[src/rtl/conv_acc_pkg.sv]
// Shared constants and helpers for the convolution accelerator datapath blocks.
package conv_acc_pkg;

  localparam int LB_DATA_W = 64;
  localparam int LB_DEPTH  = 8;
  localparam int LB_PRIME  = 3;

  // Ceiling log2, usable in parameter expressions; clog2(1) == 0.
  function automatic int clog2(input int n);
    int r;
    r = 0;
    while ((1 << r) < n) r++;
    return r;
  endfunction

endpackage

[src/rtl/sdp_ram.sv]
// Simple dual-port storage: synchronous write port, registered read port with read enable.
module sdp_ram
  import conv_acc_pkg::*;
#(
  parameter int DATA_W = LB_DATA_W,
  parameter int DEPTH  = LB_DEPTH,
  parameter int AW     = clog2(DEPTH)
) (
  input  logic              clk,
  input  logic              rst,
  input  logic              wr_en_i,
  input  logic [AW-1:0]     wr_addr_i,
  input  logic [DATA_W-1:0] wr_data_i,
  input  logic              rd_en_i,
  input  logic [AW-1:0]     rd_addr_i,
  output logic [DATA_W-1:0] rd_data_o
);

  logic [DATA_W-1:0] mem_q [DEPTH];
  logic [DATA_W-1:0] rd_data_q;

  // NOTE: the array has no reset so it maps onto RAM macros/LUTRAM; only the
  // read register is reset. Sequential state is always written with <=.
  always_ff @(posedge clk) begin
    if (wr_en_i) mem_q[wr_addr_i] <= wr_data_i;
  end

  always_ff @(posedge clk or posedge rst) begin
    if (rst)          rd_data_q <= '0;
    else if (rd_en_i) rd_data_q <= mem_q[rd_addr_i];
  end

  assign rd_data_o = rd_data_q;

endmodule

[src/rtl/line_buf_ctrl.sv]
// Line buffer controller: primed circular buffer with a registered read stage,
// sticky overflow flag and a synchronous clear through en.
module line_buf_ctrl
  import conv_acc_pkg::*;
#(
  parameter int DATA_W = LB_DATA_W,
  parameter int DEPTH  = LB_DEPTH,
  parameter int PRIME  = LB_PRIME,
  localparam int AW    = clog2(DEPTH),
  localparam int CW    = clog2(DEPTH + 1)
) (
  input  logic              clk,
  input  logic              rst,
  input  logic              en,
  input  logic              wr_valid,
  output logic              wr_ready,
  input  logic [DATA_W-1:0] wr_data,
  input  logic              stall,
  output logic              rd_valid,
  input  logic              rd_ready,
  output logic [DATA_W-1:0] rd_data,
  output logic [CW-1:0]     count,
  output logic              primed,
  output logic              overflow_err
);

  localparam logic [CW-1:0] DEPTH_C = CW'(DEPTH);
  localparam logic [CW-1:0] PRIME_C = CW'(PRIME);

  logic [AW-1:0] wr_ptr_q, wr_ptr_d;
  logic [AW-1:0] rd_ptr_q, rd_ptr_d;
  logic [CW-1:0] count_q, count_d;
  logic          primed_q, primed_d;
  logic          rd_valid_q, rd_valid_d;
  logic          overflow_q, overflow_d;
  logic          push, pop;

  assign wr_ready = en && (count_q < DEPTH_C);
  assign push     = wr_valid && wr_ready;
  // count_q != 0 guarantees the read slot was written on an earlier edge.
  assign pop      = en && primed_q && (count_q != '0) && !stall &&
                    (!rd_valid_q || rd_ready);

  // NOTE: every next-state signal gets its default first so no latch is inferred.
  always_comb begin
    wr_ptr_d   = wr_ptr_q;
    rd_ptr_d   = rd_ptr_q;
    count_d    = count_q;
    primed_d   = primed_q;
    rd_valid_d = rd_valid_q;
    overflow_d = overflow_q;
    if (!en) begin
      wr_ptr_d   = '0;
      rd_ptr_d   = '0;
      count_d    = '0;
      primed_d   = 1'b0;
      rd_valid_d = 1'b0;
      overflow_d = 1'b0;
    end else begin
      if (push) wr_ptr_d = wr_ptr_q + AW'(1);
      if (pop)  rd_ptr_d = rd_ptr_q + AW'(1);
      count_d = count_q + CW'(push) - CW'(pop);
      if (pop)                          rd_valid_d = 1'b1;
      else if (rd_ready && rd_valid_q)  rd_valid_d = 1'b0;
      if (wr_valid && !wr_ready)        overflow_d = 1'b1;
      if (count_d >= PRIME_C)           primed_d   = 1'b1;
    end
  end

  always_ff @(posedge clk or posedge rst) begin
    if (rst) begin
      wr_ptr_q   <= '0;
      rd_ptr_q   <= '0;
      count_q    <= '0;
      primed_q   <= 1'b0;
      rd_valid_q <= 1'b0;
      overflow_q <= 1'b0;
    end else begin
      wr_ptr_q   <= wr_ptr_d;
      rd_ptr_q   <= rd_ptr_d;
      count_q    <= count_d;
      primed_q   <= primed_d;
      rd_valid_q <= rd_valid_d;
      overflow_q <= overflow_d;
    end
  end

  sdp_ram #(
    .DATA_W (DATA_W),
    .DEPTH  (DEPTH),
    .AW     (AW)
  ) u_ram (
    .clk       (clk),
    .rst       (rst),
    .wr_en_i   (push),
    .wr_addr_i (wr_ptr_q),
    .wr_data_i (wr_data),
    .rd_en_i   (pop),
    .rd_addr_i (rd_ptr_q),
    .rd_data_o (rd_data)
  );

  assign rd_valid     = rd_valid_q;
  assign count        = count_q;
  assign primed       = primed_q;
  assign overflow_err = overflow_q;

endmodule

[config.mk]
export PLATFORM = asap7
export DESIGN_NAME = line_buf_ctrl
export DESIGN_NICKNAME = d
export VERILOG_FILES = /design/src/rtl/conv_acc_pkg.sv /design/src/rtl/sdp_ram.sv /design/src/rtl/line_buf_ctrl.sv
export SDC_FILE = /design/constraint.sdc
export NUM_CORES = 1
export LEC_CHECK = 0
export ABC_AREA = 1
export BUFFER_PORTS_ARGS = -buffer_cell BUFx4_ASAP7_75t_R
export CORE_MARGIN = 2.5
export CORE_UTILIZATION = 50
export CORNER = WC
export DETAILED_ROUTE_END_ITERATION = 8
export PLACE_DENSITY_LB_ADDON = 0.2
export SLEW_MARGIN = 40
export SYNTH_ARGS = -nofsm -noshare
export SYNTH_HDL_FRONTEND = slang
export SYNTH_SLANG_ARGS = --single-unit
export TNS_END_PERCENT = 1
[constraint.sdc]
# times in ps, capacitances in fF
create_clock -name clk -period 610 [get_ports clk]
set_input_delay 122 -clock clk [delete_from_list [all_inputs] [get_ports clk]]
set_output_delay 122 -clock clk [all_outputs]
set_load 10 [all_outputs]
==> run_summary.xml <==
<?xml version="1.0" encoding="UTF-8"?>
<metrics>
  <group name="timing">
    <metric name="final_hold_viol_count" unit="">0</metric>
    <metric name="worst_clock_skew" unit="ps">12.7</metric>
    <metric name="fin_setup_tns" unit="ps">0</metric>
    <metric name="timing.fmax" unit="MHz">1870</metric>
    <metric name="rsz0062_at_grt" unit="">false</metric>
    <metric name="tightest_slew" unit="ps">185</metric>
    <metric name="post-route-period-util" unit="%">87.6</metric>
    <metric name="max_slew_margin" unit="%">42.1</metric>
    <metric name="final.min_clock_period" unit="ps">534</metric>
    <metric name="timing.final.ws_setup" unit="ps">75.7</metric>
    <metric name="finalMaxSlewViolations" unit="">0</metric>
    <metric name="setup_viol_count_final" unit="">0</metric>
  </group>
  <group name="clock_tree">
    <metric name="post-cts-setup-buffers" unit="">0</metric>
    <metric name="worstSkewPairLatency" unit="ps">133</metric>
    <metric name="cts_inserted_buffers" unit="">35</metric>
    <metric name="cts-root-buf" unit="">BUFx8_ASAP7_75t_R</metric>
    <metric name="tritoncts_num_sinks" unit="">589</metric>
    <metric name="cts_resized" unit="">0</metric>
    <metric name="ctsHtreeMaxLevel" unit="">2</metric>
    <metric name="clock_tree_from_tritoncts" unit="">done</metric>
    <metric name="worst_setup_hold_path_clk_slew" unit="ps">24</metric>
    <metric name="holdBufCountCts" unit="">0</metric>
    <metric name="clock_tree.buffer_depth" unit="">3</metric>
  </group>
  <group name="drt">
    <metric name="totalWireLength" unit="µm">8160</metric>
    <metric name="routedWlPerCell" unit="µm">2.49</metric>
    <metric name="drt-vias-per-instance" unit="">7.65</metric>
    <metric name="drt_iter0_markers" unit="">637</metric>
    <metric name="first_pass_drt_iterations" unit="">4</metric>
    <metric name="antenna_left" unit="">0</metric>
    <metric name="route.vias.total" unit="">25100</metric>
    <metric name="drc" unit="">0</metric>
  </group>
  <group name="power">
    <metric name="worst_voltage_drop_across_the_vdd_grid" unit="µV">3210</metric>
    <metric name="p_leak" unit="nW">5450</metric>
    <metric name="power.density" unit="nW/µm²">6380</metric>
  </group>
  <group name="synthesis">
    <metric name="synthDominantCellAreaShare" unit="%">39.0</metric>
    <metric name="ys_ff_latch" unit="">589</metric>
    <metric name="seq_area_frac_synth" unit="%">46.7</metric>
    <metric name="yosys.cell_types.count" unit="">32</metric>
    <metric name="mean_post_synth_cell_area" unit="µm²">0.134</metric>
    <metric name="synth_top_cell_by_area" unit="">DFFHQNx1_ASAP7_75t_R</metric>
    <metric name="post_synth_most_frequent_cells" unit="">DFFHQNx1_ASAP7_75t_R, AO21x1_ASAP7_75t_R, OA21x2_ASAP7_75t_R</metric>
    <metric name="synthTopCellsByArea" unit="">DFFHQNx1_ASAP7_75t_R, OA21x2_ASAP7_75t_R, AO21x1_ASAP7_75t_R</metric>
    <metric name="synth-warning-count" unit="">1</metric>
    <metric name="synth_async_sr_flop_share" unit="%">13.1</metric>
    <metric name="cells_after_synth" unit="">2848</metric>
    <metric name="netlist_area" unit="µm²">383</metric>
    <metric name="yosysMostFrequentCell" unit="">DFFHQNx1_ASAP7_75t_R</metric>
    <metric name="synth_ff_type" unit="">DFFHQNx1_ASAP7_75t_R</metric>
  </group>
  <group name="placed_design">
    <metric name="placed_inst_area" unit="µm²">398</metric>
    <metric name="buffer_ports.inserted" unit="">141</metric>
    <metric name="dp_hpwl" unit="µm">5250</metric>
    <metric name="post_place_setup_slack" unit="ps">46.6</metric>
    <metric name="gpl_congestion" unit="">0.549</metric>
  </group>
  <group name="floorplan">
    <metric name="fp.dieW" unit="µm">32.7</metric>
    <metric name="initial_core_util" unit="%">50.8</metric>
    <metric name="core.rowCount" unit="">101</metric>
    <metric name="core_area" unit="µm²">752</metric>
    <metric name="chipHeight" unit="µm">32.7</metric>
    <metric name="io_pins" unit="">142</metric>
    <metric name="die_area" unit="µm²">1070</metric>
  </group>
  <group name="worst_setup_path">
    <metric name="crit_path_max_incr_delay" unit="ps">130</metric>
    <metric name="slowest_stage" unit="">DFFASRHQNx1_ASAP7_75t_R</metric>
    <metric name="crit_type" unit="">reg -&gt; reg</metric>
    <metric name="timing.critical_path.to_type" unit="">register</metric>
    <metric name="worstPathRequired" unit="ps">736</metric>
    <metric name="cp.arrival" unit="ps">661</metric>
    <metric name="worst-r2r-setup-slack" unit="ps">76</metric>
    <metric name="worstPathMaxFanout" unit="">6</metric>
    <metric name="start_kind" unit="">register</metric>
    <metric name="rr_worst_depth" unit="">11</metric>
    <metric name="path_cells" unit="">NAND2x1 -&gt; NOR2x1 -&gt; INVx1 -&gt; NAND3x1 -&gt; AOI21x1 -&gt; INVx1 -&gt; FAx1 -&gt; XNOR2x2 -&gt; OA21x2 -&gt; AOI21x1 -&gt; NAND2x1</metric>
  </group>
  <group name="finish">
    <metric name="multiInputGateArea" unit="µm²">170</metric>
    <metric name="layout-area-overhead-vs-synth" unit="%">8.73</metric>
    <metric name="final-seq-area" unit="µm²">178</metric>
    <metric name="final.fill_count" unit="">3763</metric>
    <metric name="finalNetCount" unit="">3069</metric>
    <metric name="antenna_diode_instance_count" unit="">0</metric>
    <metric name="drive_gt1_share" unit="%">28.5</metric>
    <metric name="fin_area" unit="µm²">416</metric>
    <metric name="finalCoreUtilization" unit="%">55.3</metric>
  </group>
  <group name="global_routing">
    <metric name="grt_max_degree" unit="">83</metric>
    <metric name="grt_util_all_layers" unit="%">8.95</metric>
    <metric name="first_global_vias" unit="">22900</metric>
    <metric name="first_pass_grt_wire_length" unit="µm">12500</metric>
    <metric name="grt_overflow_total" unit="">0</metric>
  </group>
  <group name="worst_hold_path">
    <metric name="hp_class" unit="">in -&gt; async</metric>
  </group>
  <group name="outcome">
    <metric name="result_of_the_run" unit="">complete, no violations</metric>
  </group>
  <group name="flow_run">
    <metric name="cap_viol_max_count" unit="">0</metric>
  </group>
</metrics>
==> worst paths after layout <==
path	start	to
min	rst	u_ram.rd_data_o[46]
max	count[3]	primed
max reg2reg	count[3]	primed
min in group clk	wr_data[61]	u_ram.mem_q[3][61]
max in group asynchronous	rst	count[1]
min reg2reg	u_ram.rd_data_o[3]	u_ram.rd_data_o[3]
==> through the flow <==
step	std cells	hold slack (ps)	power, mW
after floorplan	2924	79.6	1.82
after global placement	3202	82.3	1.97
after detailed placement	3204	82.2	1.98
after CTS	3267	28.5	2.66
after global routing	3277	27.2	2.72
final	3277	34.9	2.65
==> cell families after synthesis <==
logic type | after synthesis | synth area share, %
AOI/OAI and AO/OA | 1042 | 28.4
buffers and inverters | 533 | 8.97
DFF | 589 | 46.7
xor gates and xnor gates | 3 | 0.126
and+or+nand+nor | 679 | 15.7
adders and majority gates | 1 | 0.0534
other | 1 | 0.0114
==> final cells by class <==
| type | count | area share, % |
|---|---|---|
| clock buffer | 56 | 3.46 |
| clock inverter | 7 | 0.182 |
| inverter | 323 | 3.45 |
| multi-input combinational | 1725 | 40.8 |
| sequential | 589 | 42.9 |
| tap | 253 | 1.77 |
| tie | 77 | 0.810 |
| timing repair buffer | 247 | 6.60 |
==> sequential cells by signal, indices dropped and copies added, names as in the netlist <==
| name | count |
|---|---|
| rd_ptr_q | 3 |
| rd_valid | 1 |
| wr_ptr_q | 3 |
| count | 4 |
| u_ram.mem_q | 512 |
| overflow_err | 1 |
| primed | 1 |
| u_ram.rd_data_o | 64 |
==> power breakdown <==
| group | total [mW] | switching (mW) | internal, mW |
|---|---|---|---|
| Clock | 0.702 | 0.315 | 0.387 |
| Sequential | 1.27 | 0.110 | 1.16 |
| Combinational | 0.684 | 0.372 | 0.308 |
| Total | 2.65 | 0.797 | 1.85 |
==> per-layer routing <==
metal	vias to the layer above	track usage (%)	routed length [µm]
M7	-	0	0
M6	0	0	0
M5	2	1.49	185
M4	155	2.12	798
M3	1334	18.1	3890
M2	14000	21.7	3290
M1	9572	-	-
==> layout by cell type (no fill, tap or decap), drive strengths merged <==
cell type  instances
BUF              303
NOR3               3
OR3                8
OAI22             64
AO221             64
NAND3              2
AND3               6
XOR2               2
DFFHQN           512
OA21             349
AOI21              4
AND2              45
DFFASRHQN         77
OA211             64
NOR2             326
INV              329
OAI21             67
XNOR2              1
FA                 1
NAND2            289
TIEHI             77
CKINVDC            1
AO21             430
==> critical path, delay by kind of cell (launching register included) <==
kind / cells / cell delay [ps]
and+or+nand+nor: 4 / 135
DFF: 1 / 130
AOI/OAI and AO/OA: 3 / 90
xor gates and xnor gates: 1 / 68
buffers and inverters: 2 / 62
adders and majority gates: 1 / 43
Power figures use the tool's default switching activity.
